[config.mk]
export PLATFORM = asap7
export DESIGN_NAME = instruction_fetch_unit_flat
export DESIGN_NICKNAME = d
export VERILOG_FILES = /design/src/rtl/instruction_fetch_unit_if.sv /design/src/rtl/instruction_fetch_unit.sv /design/src/flat_wrapper.sv
export SDC_FILE = /design/constraint.sdc
export NUM_CORES = 1
export LEC_CHECK = 0
export ABC_AREA = 1
export BUFFER_PORTS_ARGS = -buffer_cell BUFx2_ASAP7_75t_R
export CORE_MARGIN = 1
export CORE_UTILIZATION = 30
export CORNER = BC
export DETAILED_ROUTE_END_ITERATION = 16
export MAX_ROUTING_LAYER = M5
export SLEW_MARGIN = 20
export SYNTH_ARGS = -nofsm -noshare
export SYNTH_HDL_FRONTEND = slang
export SYNTH_SLANG_ARGS = --single-unit
[constraint.sdc]
# times in ps, capacitances in fF
create_clock -name Clk -period 630 [get_ports Clk]
set_input_delay 126 -clock Clk [delete_from_list [all_inputs] [get_ports Clk]]
set_output_delay 126 -clock Clk [all_outputs]
set_load 1 [all_outputs]
[src/rtl/instruction_fetch_unit_if.sv]
// Fetch-unit bus: instruction memory port, decode-side valid/ready handshake and redirect/halt control.
interface instruction_fetch_unit_if #(
  parameter int ADDR_WIDTH  = 32,
  parameter int INSTR_WIDTH = 32
);
  logic [ADDR_WIDTH-1:0]  Address;
  logic [INSTR_WIDTH-1:0] ReadData;
  logic [INSTR_WIDTH-1:0] Instr;
  logic [ADDR_WIDTH-1:0]  InstrPC;
  logic                   InstrValid;
  logic                   InstrReady;
  logic                   Redirect;
  logic [ADDR_WIDTH-1:0]  RedirectPC;
  logic                   Halted;

  modport master (
    output Address, Instr, InstrPC, InstrValid, Halted,
    input  ReadData, InstrReady, Redirect, RedirectPC
  );

  modport slave (
    input  Address, Instr, InstrPC, InstrValid, Halted,
    output ReadData, InstrReady, Redirect, RedirectPC
  );
endinterface

[src/rtl/instruction_fetch_unit.sv]
// Instruction fetch: issues word addresses to a synchronous memory and queues returned words
// in a 2-entry buffer for decode, with redirect flush and end-of-program drain/halt.
module instruction_fetch_unit #(
  parameter int                    ADDR_WIDTH  = 32,
  parameter int                    INSTR_WIDTH = 32,
  parameter logic [ADDR_WIDTH-1:0] RESET_PC    = '0,
  parameter logic [ADDR_WIDTH-1:0] LAST_ADDR   = 31
) (
  input  logic                    Clk,
  input  logic                    Reset_n,
  instruction_fetch_unit_if.master bus
);

  typedef enum logic [1:0] {S_FETCH, S_DRAIN, S_HALTED} state_t;

  state_t                 r_state, w_state_n;
  logic [ADDR_WIDTH-1:0]  r_pc, r_tag;
  logic                   r_inflight;
  logic [1:0]             r_count;
  logic [INSTR_WIDTH-1:0] r_instr0, r_instr1;
  logic [ADDR_WIDTH-1:0]  r_ipc0, r_ipc1;

  logic       w_pop, w_push, w_issue, w_credit, w_at_last;
  logic [1:0] w_after_pop;
  logic [2:0] w_occupancy;

  assign w_pop       = (r_count != 2'd0) & bus.InstrReady;
  assign w_push      = r_inflight & ~bus.Redirect;
  assign w_after_pop = r_count - {1'b0, w_pop};
  // Slots already committed (buffered + in flight) after this edge's pop bound the next issue.
  assign w_occupancy = {1'b0, r_count} + {2'b00, r_inflight} - {2'b00, w_pop};
  assign w_credit    = (w_occupancy < 3'd2);
  assign w_at_last   = (r_pc == LAST_ADDR);

  always_ff @(posedge Clk or negedge Reset_n) begin
    if (!Reset_n) r_state <= S_FETCH;
    else          r_state <= w_state_n;
  end

  always_comb begin
    w_state_n = r_state;
    w_issue   = 1'b0;
    if (bus.Redirect) begin
      w_state_n = (bus.RedirectPC > LAST_ADDR) ? S_DRAIN : S_FETCH;
    end else begin
      case (r_state)
        S_FETCH: begin
          if (w_credit) begin
            w_issue = 1'b1;
            if (w_at_last) w_state_n = S_DRAIN;
          end
        end
        S_DRAIN: begin
          if ((r_count == 2'd0) && !r_inflight) w_state_n = S_HALTED;
        end
        default: w_state_n = r_state;
      endcase
    end
  end

  always_ff @(posedge Clk or negedge Reset_n) begin
    if (!Reset_n) begin
      r_pc       <= RESET_PC;
      r_tag      <= '0;
      r_inflight <= 1'b0;
      r_count    <= 2'd0;
      r_instr0   <= '0;
      r_instr1   <= '0;
      r_ipc0     <= '0;
      r_ipc1     <= '0;
    end else if (bus.Redirect) begin
      r_pc       <= bus.RedirectPC;
      r_inflight <= 1'b0;
      r_count    <= 2'd0;
    end else begin
      r_inflight <= w_issue;
      if (w_issue) begin
        r_tag <= r_pc;
        if (!w_at_last) r_pc <= r_pc + 1'b1;
      end
      r_count <= w_after_pop + {1'b0, w_push};
      if (w_pop) begin
        r_instr0 <= r_instr1;
        r_ipc0   <= r_ipc1;
      end
      // A push lands in the first free slot after the head has shifted out.
      if (w_push) begin
        if (w_after_pop == 2'd0) begin
          r_instr0 <= bus.ReadData;
          r_ipc0   <= r_tag;
        end else begin
          r_instr1 <= bus.ReadData;
          r_ipc1   <= r_tag;
        end
      end
    end
  end

  assign bus.Address    = r_pc;
  assign bus.Instr      = r_instr0;
  assign bus.InstrPC    = r_ipc0;
  assign bus.InstrValid = (r_count != 2'd0);
  assign bus.Halted     = (r_state == S_HALTED);

endmodule

[src/flat_wrapper.sv]
// flat-port wrapper written by rule: the top's interface ports become plain ports
module instruction_fetch_unit_flat 
#(
  parameter int                    ADDR_WIDTH  = 32,
  parameter int                    INSTR_WIDTH = 32,
  parameter logic [ADDR_WIDTH-1:0] RESET_PC    = '0,
  parameter logic [ADDR_WIDTH-1:0] LAST_ADDR   = 31
)
  (Clk, Reset_n, bus_Address, bus_Instr, bus_InstrPC, bus_InstrValid, bus_Halted, bus_ReadData, bus_InstrReady, bus_Redirect, bus_RedirectPC);
  instruction_fetch_unit_if #(.ADDR_WIDTH(ADDR_WIDTH), .INSTR_WIDTH(INSTR_WIDTH)) bus_i ();
  input  logic Clk;
  input  logic Reset_n;
  output wire logic [$bits(bus_i.Address)-1:0] bus_Address;
  output wire logic [$bits(bus_i.Instr)-1:0] bus_Instr;
  output wire logic [$bits(bus_i.InstrPC)-1:0] bus_InstrPC;
  output wire logic [$bits(bus_i.InstrValid)-1:0] bus_InstrValid;
  output wire logic [$bits(bus_i.Halted)-1:0] bus_Halted;
  input wire logic [$bits(bus_i.ReadData)-1:0] bus_ReadData;
  input wire logic [$bits(bus_i.InstrReady)-1:0] bus_InstrReady;
  input wire logic [$bits(bus_i.Redirect)-1:0] bus_Redirect;
  input wire logic [$bits(bus_i.RedirectPC)-1:0] bus_RedirectPC;
  assign bus_Address = bus_i.Address;
  assign bus_Instr = bus_i.Instr;
  assign bus_InstrPC = bus_i.InstrPC;
  assign bus_InstrValid = bus_i.InstrValid;
  assign bus_Halted = bus_i.Halted;
  assign bus_i.ReadData = bus_ReadData;
  assign bus_i.InstrReady = bus_InstrReady;
  assign bus_i.Redirect = bus_Redirect;
  assign bus_i.RedirectPC = bus_RedirectPC;
  instruction_fetch_unit #(.ADDR_WIDTH(ADDR_WIDTH), .INSTR_WIDTH(INSTR_WIDTH), .RESET_PC(RESET_PC), .LAST_ADDR(LAST_ADDR)) u_core (.Clk(Clk), .Reset_n(Reset_n), .bus(bus_i));
endmodule
==> insert_results.sql, run 1 <==
INSERT INTO impl_metrics (metric_group, metric, value, unit) VALUES
('clocking', 'cts_tree', 'done', ''),
('global_routing', 'grt_max_degree', '101', ''),
('cells_and_area', 'multiInputGateArea', '75.8', 'um2'),
('logic_synthesis', 'synth_xor_xnor_area_share', '0.0168', ''),
('cells_and_area', 'diodes', '0', ''),
('sta', 'timing.final.ws_setup', '170', 'ps'),
('sta', 'finalCritPeriodShare', '0.730', ''),
('cells_and_area', 'regArea', '74.7', 'um2'),
('logic_synthesis', 'synth_seq_cells', '197', ''),
('sta', 'fin_crit', '460', 'ps'),
('power', 'power.share.combinational', '0.372', ''),
('placed_design', 'worst_setup_timing_slack_at_the_placement_stage', '117', 'ps'),
('routing', 'dr.pass1.iters', '4', ''),
('floorplanning', 'floorplan.initialDensity', '0.305', ''),
('worst_setup_path', 'reg2reg_from', 'u_core.r_count[0]', ''),
('routing', 'initial_drc_count', '231', ''),
('clocking', 'post-cts-setup-buffer-count', '0', ''),
('clocking', 'clk_pin_slew_worst_paths', '11', 'ps'),
('logic_synthesis', 'synthArstFlopShare', '1.00', ''),
('cells_and_area', 'final-instance-count-excl-fill', '1651', ''),
('floorplanning', 'fp.dieW', '25.3', 'um'),
('worst_setup_path', 'timing.critical_path.fanout_max', '54', ''),
('power', 'total_leakage_power', '0.0948', 'uW'),
('power', 'power.density_cell_area', '11800', 'nW/um2'),
('logic_synthesis', 'synth_warnings', '1', ''),
('clocking', 'cts_buffers', '17', ''),
('worst_setup_path', 'end_kind', 'flop', ''),
('power', 'vdd_ir_drop_max', '3140', 'uV'),
('min_path', 'class_of_the_most_critical_hold_timing_path', 'reg2reg', ''),
('clocking', 'cts_hold_buf', '0', ''),
('placed_design', 'place.gp.congestion', '0.611', ''),
('routing', 'ant_nets', '0', ''),
('logic_synthesis', 'synth_common_cells', 'DFFASRHQNx1 (197), NAND2x1 (169), NOR2x1 (142)', ''),
('floorplanning', 'num_rows', '85', ''),
('routing', 'wirelength', '3800', 'um'),
('global_routing', 'globalRouteTotalUtil', '0.0939', ''),
('logic_synthesis', 'synthesized_area_fraction_occupied_by_and_or_nand_nor_cells', '0.249', ''),
('logic_synthesis', 'synth_sequential_area_ratio', '0.460', ''),
('power', 'internal_power', '1430', 'uW'),
('outcome', 'outcome', 'completed', ''),
('floorplanning', 'core-area', '533', 'um2'),
('sta', 'fin_setup_tns', '0', 'ps'),
('cells_and_area', 'post-route-cell-area', '191', 'um2'),
('logic_synthesis', 'ys_dominant_reg_cell', 'DFFASRHQNx1', ''),
('logic_synthesis', 'synthDominantCellAreaShare', '0.460', ''),
('logic_synthesis', 'synth_fa_ha_area_frac', '0', ''),
('routing', 'post-route-drc-count', '0', ''),
('logic_synthesis', 'netlist_instances', '1152', ''),
('global_routing', 'first_global_vias', '9980', ''),
('sta', 'setup_viol', '0', ''),
('worst_setup_path', 'rr_endpoint', 'u_core.bus.InstrPC[1]', ''),
('logic_synthesis', 'top_area_cells_in_the_synthesized_netlist', 'DFFASRHQNx1 (46%), NAND2x1 (9.1%), NOR2x1 (7.7%)', ''),
('logic_synthesis', 'yosys.cell_types.count', '32', ''),
('placed_design', 'numPortBuffers', '165', ''),
('clocking', 'worstSkewPairLatency', '62', 'ps'),
('worst_setup_path', 'launching_instance_or_port_of_the_critical_path', 'bus_Redirect', ''),
('power', 'p_clk_frac', '0.225', ''),
('worst_setup_path', 'crit_required', '670', 'ps'),
('sta', 'max-slew-margin-rel', '0.151', ''),
('logic_synthesis', 'synth_top_cell_by_area', 'DFFASRHQNx1', ''),
('routing', 'routed_wire_length_per_instance', '2.30', 'um'),
('worst_setup_path', 'timing.critical_path.arrival', '500', 'ps'),
('global_routing', 'global_route_wire_length_before_repair', '5760', 'um'),
('power', 'seqPwrFrac', '0.403', ''),
('placed_design', 'post-place-cells', '1619', ''),
('cells_and_area', 'area_delta_synth_final', '17.7', '%'),
('global_routing', 'global_route.overflow_total', '0', ''),
('clocking', 'cts_buffer_depth', '2', ''),
('sta', 'fin_skew', '5.33', 'ps'),
('worst_setup_path', 'ff2ff_setup_slack', '253', 'ps'),
('placed_design', 'dp.final_hpwl', '2720', 'um');
==> logic make-up after synthesis <==
logic type / Yosys count
and+or+nand+nor: 438
AOI/OAI and AO/OA: 284
buffers and inverters: 215
DFF: 197
xor gates and xnor gates: 17
other: 1
==> power groups by stage <==
stage	Sequential (uW)	Combinational, uW	Clock (uW)
after floorplan	870	675	0
after detailed placement	917	844	0
final	908	837	507
after global routing	920	889	527
after CTS	908	847	513
after global placement	917	836	0
==> stage by stage <==
| stage | util | hold WS [ps] |
|---|---|---|
| 2_1_floorplan | - | 37.3 |
| 3_3_place_gp | 0.344 | 38.6 |
| 3_5_place_dp | 0.344 | 39.2 |
| 4_1_cts | 0.358 | 39.4 |
| 5_1_grt | 0.358 | 40.4 |
| 6_report | 0.358 | 39.5 |
==> critical path, stage by stage <==
cell and delay [ps]:
BUFx2 48, NOR2x2 63, INVx2 23, NOR2x2 58, NOR2x2 45, BUFx3 55, AND2x2 35, AOI21x1 9
==> worst min-delay path by stage <==
stage | from | to | slack, ps
2_1_floorplan | u_core.r_ipc1[9] | u_core.r_ipc1[9] | 37
3_3_place_gp | u_core.r_ipc1[9] | u_core.r_ipc1[9] | 39
3_5_place_dp | u_core.r_ipc1[8] | u_core.r_ipc1[8] | 39
4_1_cts | u_core.r_ipc1[8] | u_core.r_ipc1[8] | 39
5_1_grt | u_core.r_ipc1[5] | u_core.r_ipc1[5] | 40
6_report | u_core.r_ipc1[13] | u_core.r_ipc1[13] | 39
==> sequential cells by signal (all words and copies together), names as in the netlist <==
| signal | cells |
|---|---|
| u_core.bus.Address | 32 |
| u_core.bus.InstrPC | 32 |
| u_core.bus.Instr | 32 |
| u_core.r_instr1 | 32 |
| u_core.r_ipc1 | 32 |
| u_core.r_tag | 32 |
| u_core.r_count | 2 |
| u_core.r_state | 2 |
| u_core.r_inflight | 1 |
==> layer usage <==
layer / share of wire / vias to the layer above / routed length (um) / track usage
M3: 0.47 / 546 / 1790 / 0.137
M1: - / 4103 / - / -
M7: 0 / - / 0 / -
M2: 0.43 / 6239 / 1630 / 0.183
M6: 0 / 0 / 0 / -
M4: 0.082 / 77 / 313 / 0.0204
M5: 0.017 / 0 / 65 / 0.0127
==> cell type report <==
type | count | share of cell area
clock inverter | 10 | 0.00741
multi-input combinational | 739 | 0.397
tap | 170 | 0.0260
clock buffer | 22 | 0.0331
timing repair buffer | 173 | 0.0674
inverter | 143 | 0.0333
sequential | 197 | 0.391
tie | 197 | 0.0451
==> cell usage in the layout (no fill, tap or decap), types with 2 or more instances in the layout <==
cell type / netlist / layout
INVx1: 136 / 136
TIEHIx1: 1 / 197
INVx2: 7 / 7
DFFASRHQNx1: 197 / 197
INVx3: 0 / 2
INVx5: 0 / 3
BUFx16f: 0 / 16
OR2x2: 4 / 4
OR3x1: 2 / 2
XOR2x2: 16 / 16
NOR2x2: 2 / 3
AND2x2: 66 / 66
NAND3x1: 11 / 11
CKINVDCx6p67: 0 / 2
BUFx6f: 1 / 2
OR4x1: 9 / 9
NAND2x2: 12 / 13
BUFx2: 55 / 165
NAND2x1: 169 / 168
NOR3x1: 2 / 2
AO221x1: 9 / 9
INVx4: 0 / 3
AOI221x1: 29 / 29
AND3x1: 17 / 17
NOR2x1: 142 / 141
AO21x1: 80 / 80
OA21x2: 74 / 74
BUFx3: 16 / 6
AOI21x1: 59 / 59
OAI21x1: 29 / 29
BUFx12: 0 / 4
Note: power is estimated with default switching activity, not from simulation.
==> inputs of run 2 (changes only) <==
- clock period: 630 -> 390 ps (I/O delays scaled with it)
==> insert_results.sql, run 2 (synthesis gave the netlist of run 1 again) <==
INSERT INTO impl_metrics (metric_group, metric, value, unit) VALUES
('power', 'total_leakage_power', '0.0965', 'uW'),
('worst_setup_path', 'launching_instance_or_port_of_the_critical_path', 'u_core.r_count[0]', ''),
('routing', 'ant_nets', '0', ''),
('clocking', 'post_cts_resize_count', '0', ''),
('routing', 'post-route-drc-count', '0', ''),
('min_path', 'class_of_the_most_critical_hold_timing_path', 'in2reg', ''),
('worst_setup_path', 'reg2reg_depth', '7', ''),
('floorplanning', 'io_pins', '166', ''),
('sta', 'finalMaxSlewViolations', '0', ''),
('global_routing', 'grt_max_degree', '100', ''),
('floorplanning', 'die_boundary_height', '25.3', 'um'),
('floorplanning', 'num_rows', '85', ''),
('sta', 'fin_skew', '6.86', 'ps'),
('worst_setup_path', 'rr_endpoint', 'u_core.r_instr1[26]', ''),
('global_routing', 'global_route_wire_length_before_repair', '5840', 'um'),
('clocking', 'cts_buffers', '17', ''),
('worst_setup_path', 'timing.critical_path.arrival', '324', 'ps'),
('sta', 'fin_setup_tns', '0', 'ps'),
('placed_design', 'placedInstanceArea', '184', 'um2'),
('routing', 'routedLengthm2', '1690', 'um'),
('cells_and_area', 'diodes', '0', ''),
('power', 'vdd_ir_drop_max', '4350', 'uV'),
('global_routing', 'global_route.overflow_total', '0', ''),
('worst_setup_path', 'ff2ff_setup_slack', '110', 'ps'),
('power', 'power.density_cell_area', '18900', 'nW/um2'),
('routing', 'dr.pass1.iters', '4', ''),
('routing', 'initial_drc_count', '242', ''),
('sta', 'clock.fmax', '3570', 'MHz'),
('clocking', 'cts-root-buf', 'BUFx8', ''),
('clocking', 'worstSkewPairLatency', '64', 'ps'),
('routing', 'route.vias.total', '11138', ''),
('sta', 'finalCritPeriodShare', '0.717', ''),
('worst_setup_path', 'crit_slowest_cell', 'DFFASRHQNx1', ''),
('power', 'total_power', '3620', 'uW'),
('clocking', 'cts_sinks', '197', ''),
('worst_setup_path', 'timing_worst_setup_path_type', 'reg2reg', ''),
('worst_setup_path', 'timing.critical_path.fanout_max', '68', ''),
('global_routing', 'first_global_vias', '10058', ''),
('routing', 'routed_wire_length_per_instance', '2.32', 'um'),
('sta', 'setup_viol', '0', ''),
('clocking', 'cts_htree_levels', '4', ''),
('cells_and_area', 'drive_above_1_share', '0.269', ''),
('routing', 'm4RoutedLength', '301', 'um'),
('sta', 'hold_slack', '30.7', 'ps'),
('clocking', 'clk_pin_slew_worst_paths', '14', 'ps'),
('global_routing', 'globalRouteTotalUtil', '0.0950', ''),
('cells_and_area', 'area_delta_synth_final', '18.4', '%'),
('sta', 'fin_crit', '280', 'ps'),
('floorplanning', 'fp.dieW', '25.3', 'um'),
('sta', 'timing.final.hold_violations', '0', ''),
('worst_setup_path', 'critical_path.cell_chain', 'INVx1 -> AO21x2 -> BUFx3 -> NAND2x2 -> BUFx6f -> NAND2x1 -> OA21x2', ''),
('placed_design', 'numPortBuffers', '165', ''),
('worst_setup_path', 'crit_required', '434', 'ps'),
('flow_run', 'maxCapViolations', '0', ''),
('cells_and_area', 'fin_nets', '1547', ''),
('clocking', 'post-cts-setup-buffer-count', '0', ''),
('worst_setup_path', 'critical_path.startpoint_type', 'flop', ''),
('clocking', 'cts_hold_buf', '0', ''),
('routing', 'wirelength', '3850', 'um'),
('worst_setup_path', 'end_kind', 'flop', ''),
('worst_setup_path', 'reg2reg_from', 'u_core.r_count[0]', ''),
('clocking', 'cts_buffer_depth', '2', ''),
('cells_and_area', 'post-route-cell-area', '192', 'um2'),
('cells_and_area', 'utilization', '0.360', ''),
('placed_design', 'dp.final_hpwl', '2790', 'um'),
('outcome', 'outcome', 'completed', ''),
('sta', 'grt_setup_unrepaired', 'false', ''),
('placed_design', 'place.gp.congestion', '0.618', ''),
('routing', 'via_density_per_instance', '6.71', ''),
('worst_setup_path', 'cp_slowest_stage_delay', '44', 'ps'),
('floorplanning', 'floorplan.initialDensity', '0.305', ''),
('cells_and_area', 'highest_count_cells_in_the_layout_ignoring_fill_and_taps', 'DFFASRHQNx1 (197), TIEHIx1 (197), NAND2x1 (168), BUFx2 (167), NOR2x1 (141)', ''),
('clocking', 'cts_tree', 'done', ''),
('floorplanning', 'design.die.area', '638', 'um2'),
('worst_setup_path', 'worst_setup_path_endpoint', 'u_core.r_instr1[26]', ''),
('sta', 'tightest_slew', '194', 'ps'),
('sta', 'max-slew-margin-rel', '0.393', ''),
('routing', 'm3WireLength', '1800', 'um'),
('floorplanning', 'core-area', '533', 'um2');
run 2: power breakdown:
part / internal [uW] / switching (uW)
Sequential: 1180 / 281
Combinational: 655 / 707
Clock: 484 / 315
run 2: final cells by class:
class / instances / area (um2)
tap: 170 / 4.96
multi-input combinational: 739 / 75.8
inverter: 143 / 6.36
tie: 197 / 8.62
clock inverter: 5 / 0.467
fill: 2555 / 341
timing repair buffer: 184 / 14.6
sequential: 197 / 74.7
clock buffer: 26 / 6.63
run 2: worst max-delay path, delay by kind of cell (launching register included):
kind	cells	cell delay, ps
AO/OA/AOI/OAI	2	50
buffers and inverters	3	71
flip-flops	1	44
AND/OR/NAND/NOR	2	39
run 2: metal layers:
layer,global-route usage,part of all wire,up-vias
M1,-,-,4124
M2,0.184,0.44,6360
M3,0.139,0.47,583
M4,0.0217,0.078,71
M5,0.0121,0.015,0
M6,-,0,0
M7,-,0,-
run 2: worst min path at each step:
stage / from / endpoint / slack [ps] / cells after the start
global route: bus_ReadData[2] / u_core.bus.Instr[2] / 27 / 3
global placement: u_core.r_ipc1[9] / u_core.r_ipc1[9] / 39 / 1
floorplan: u_core.r_ipc1[9] / u_core.r_ipc1[9] / 37 / 1
CTS: bus_ReadData[20] / u_core.bus.Instr[20] / 28 / 3
finish: bus_ReadData[31] / u_core.bus.Instr[31] / 31 / 3
detailed placement: u_core.r_ipc1[5] / u_core.r_ipc1[5] / 39 / 1
run 2: through the flow:
stage	setup slack, ps	instances
after global placement	83.2	1628
after global routing	108	1661
after CTS	121	1659
final	110	1661
after floorplan	141	1348
after detailed placement	79.5	1628
==> inputs of run 3 (changes only) <==
- clock period: 390 -> 260 ps (I/O delays scaled with it)
==> insert_results.sql, run 3 (synthesis gave the netlist of run 1 again) <==
INSERT INTO impl_metrics (metric_group, metric, value, unit) VALUES
('global_routing', 'first_global_vias', '10198', ''),
('clocking', 'cts-root-buf', 'BUFx8', ''),
('floorplanning', 'num_rows', '85', ''),
('routing', 'via_density_per_instance', '6.64', ''),
('clocking', 'cts_htree_levels', '4', ''),
('clocking', 'post-cts-setup-buffer-count', '0', ''),
('outcome', 'outcome', 'completed', ''),
('clocking', 'cts_buffer_depth', '2', ''),
('placed_design', 'numPortBuffers', '165', ''),
('sta', 'grt_setup_unrepaired', 'false', ''),
('sta', 'setup_viol', '0', ''),
('routing', 'dr.pass1.iters', '3', ''),
('routing', 'initial_drc_count', '219', ''),
('placed_design', 'worst_setup_timing_slack_at_the_placement_stage', '25.6', 'ps'),
('clocking', 'cts_tree', 'done', ''),
('floorplanning', 'die_boundary_height', '25.3', 'um'),
('cells_and_area', 'area_delta_synth_final', '20.1', '%'),
('clocking', 'clk_pin_slew_worst_paths', '14', 'ps'),
('sta', 'timing.final.hold_violations', '0', ''),
('sta', 'fin_crit', '255', 'ps'),
('sta', 'finalMaxSlewViolations', '0', ''),
('sta', 'hold_slack', '4.61', 'ps'),
('power', 'power.density_cell_area', '27900', 'nW/um2'),
('placed_design', 'dp.final_hpwl', '2870', 'um'),
('clocking', 'cts_buffers', '17', ''),
('sta', 'fin_skew', '6.95', 'ps'),
('global_routing', 'grt_max_degree', '67', ''),
('cells_and_area', 'fin_nets', '1569', ''),
('floorplanning', 'design.die.area', '638', 'um2'),
('worst_setup_path', 'timing.critical_path.arrival', '307', 'ps'),
('floorplanning', 'io_pins', '166', ''),
('worst_setup_path', 'critical_path.startpoint_type', 'flop', ''),
('cells_and_area', 'filler_cell_count', '2529', ''),
('routing', 'post-route-drc-count', '0', ''),
('worst_setup_path', 'end_kind', 'flop', ''),
('worst_setup_path', 'timing.critical_path.fanout_max', '34', ''),
('clocking', 'worstSkewPairLatency', '63', 'ps'),
('global_routing', 'global_route_wire_length_before_repair', '5890', 'um'),
('global_routing', 'globalRouteTotalUtil', '0.0958', ''),
('worst_setup_path', 'crit_required', '311', 'ps'),
('cells_and_area', 'highest_count_cells_in_the_layout_ignoring_fill_and_taps', 'DFFASRHQNx1 (197), TIEHIx1 (197), BUFx2 (171), NAND2x1 (168), NOR2x1 (141)', ''),
('cells_and_area', 'utilization', '0.366', ''),
('flow_run', 'maxCapViolations', '0', ''),
('sta', 'tightest_slew', '149', 'ps'),
('floorplanning', 'floorplan.initialDensity', '0.305', ''),
('worst_setup_path', 'timing_worst_setup_path_type', 'reg2reg', ''),
('clocking', 'post_cts_resize_count', '0', ''),
('routing', 'routed_wire_length_per_instance', '2.29', 'um'),
('placed_design', 'place.gp.congestion', '0.623', ''),
('clocking', 'cts_sinks', '197', ''),
('sta', 'finalCritPeriodShare', '0.983', ''),
('power', 'vdd_ir_drop_max', '8320', 'uV'),
('power', 'total_leakage_power', '0.0990', 'uW'),
('floorplanning', 'core-area', '533', 'um2'),
('sta', 'timing.final.ws_setup', '4.51', 'ps'),
('routing', 'wirelength', '3850', 'um'),
('routing', 'ant_nets', '0', ''),
('sta', 'max-slew-margin-rel', '0.534', ''),
('routing', 'route.vias.total', '11178', ''),
('sta', 'clock.fmax', '3910', 'MHz'),
('cells_and_area', 'diodes', '0', ''),
('cells_and_area', 'drive_above_1_share', '0.280', ''),
('sta', 'fin_setup_tns', '0', 'ps'),
('global_routing', 'global_route.overflow_total', '0', ''),
('floorplanning', 'fp.dieW', '25.3', 'um'),
('min_path', 'class_of_the_most_critical_hold_timing_path', 'in2reg', '');
run 3: cell types whose count changed in the layout (fill, tap and decap cells not counted), sizes merged:
cell | before | now
CKINVDC | 0 | 5
BUF | 210 | 225
INV | 148 | 151
run 3: path summary, 6_finish.rpt:
check                                           start                    end  slack (ps)  cells after the start
worst max-delay path            u_core.bus.Address[8]  u_core.bus.Address[4]           5                      9
worst min-delay path                 bus_ReadData[17]   u_core.bus.Instr[17]           5                      3
worst max register to register  u_core.bus.Address[8]  u_core.bus.Address[4]           5                      9
worst min register to register       u_core.r_tag[16]      u_core.r_ipc1[16]          36                      1
max in group asynchronous                     Reset_n    u_core.bus.Instr[0]         160                      3
min in group asynchronous                     Reset_n        u_core.r_tag[0]          11                      2
run 3: per-stage QoR:
stage,total power (uW),cell area (um2),instances
after CTS,5500,195,1684
final,5450,195,1684
after detailed placement,4310,186,1646
after floorplan,3740,171,1348
after global routing,5660,195,1684
after global placement,4290,186,1646
run 3: layout make-up:
cell class              instances  area (um2)  share of cell area
tie cells                     197        8.62              0.0442
multi-input cells             739        75.8               0.389
repair buffers                206        16.5              0.0849
flip-flops and latches        197        74.7               0.383
inverters                     143        6.36              0.0326
clock buffers                  19        5.61              0.0288
well taps                     170        4.96              0.0254
clock inverters                13        2.36              0.0121
run 3: critical path, cell delays in order, from the launching register on:
cell and delay, ps:
DFFASRHQNx1 61, NAND2x1 20, NOR2x1 15, NAND2x1 13, NOR2x1 11, AOI21x1 16, AOI21x1 11, BUFx6f 22
NAND2x1 28, OAI21x1 11
run 3: routing by layer:
layer | up-vias | GRT usage | wire length [um]
M7 | - | - | 0
M5 | 0 | 0.0146 | 81
M3 | 563 | 0.135 | 1760
M6 | 0 | - | 0
M4 | 76 | 0.0198 | 299
M1 | 4169 | - | -
M2 | 6370 | 0.192 | 1710
run 3: report_power, final:
part	total, uW	switching [uW]	internal (uW)
sequential	2190	417	1770
clock	1180	522	658
combinational	2080	1070	1000
run 3: timing repair:
item / 4_1_cts / 5_1_grt
hold endpoints to repair: 11 / 0
setup endpoints to repair: 0 / 0
hold buffers: 6 / 0
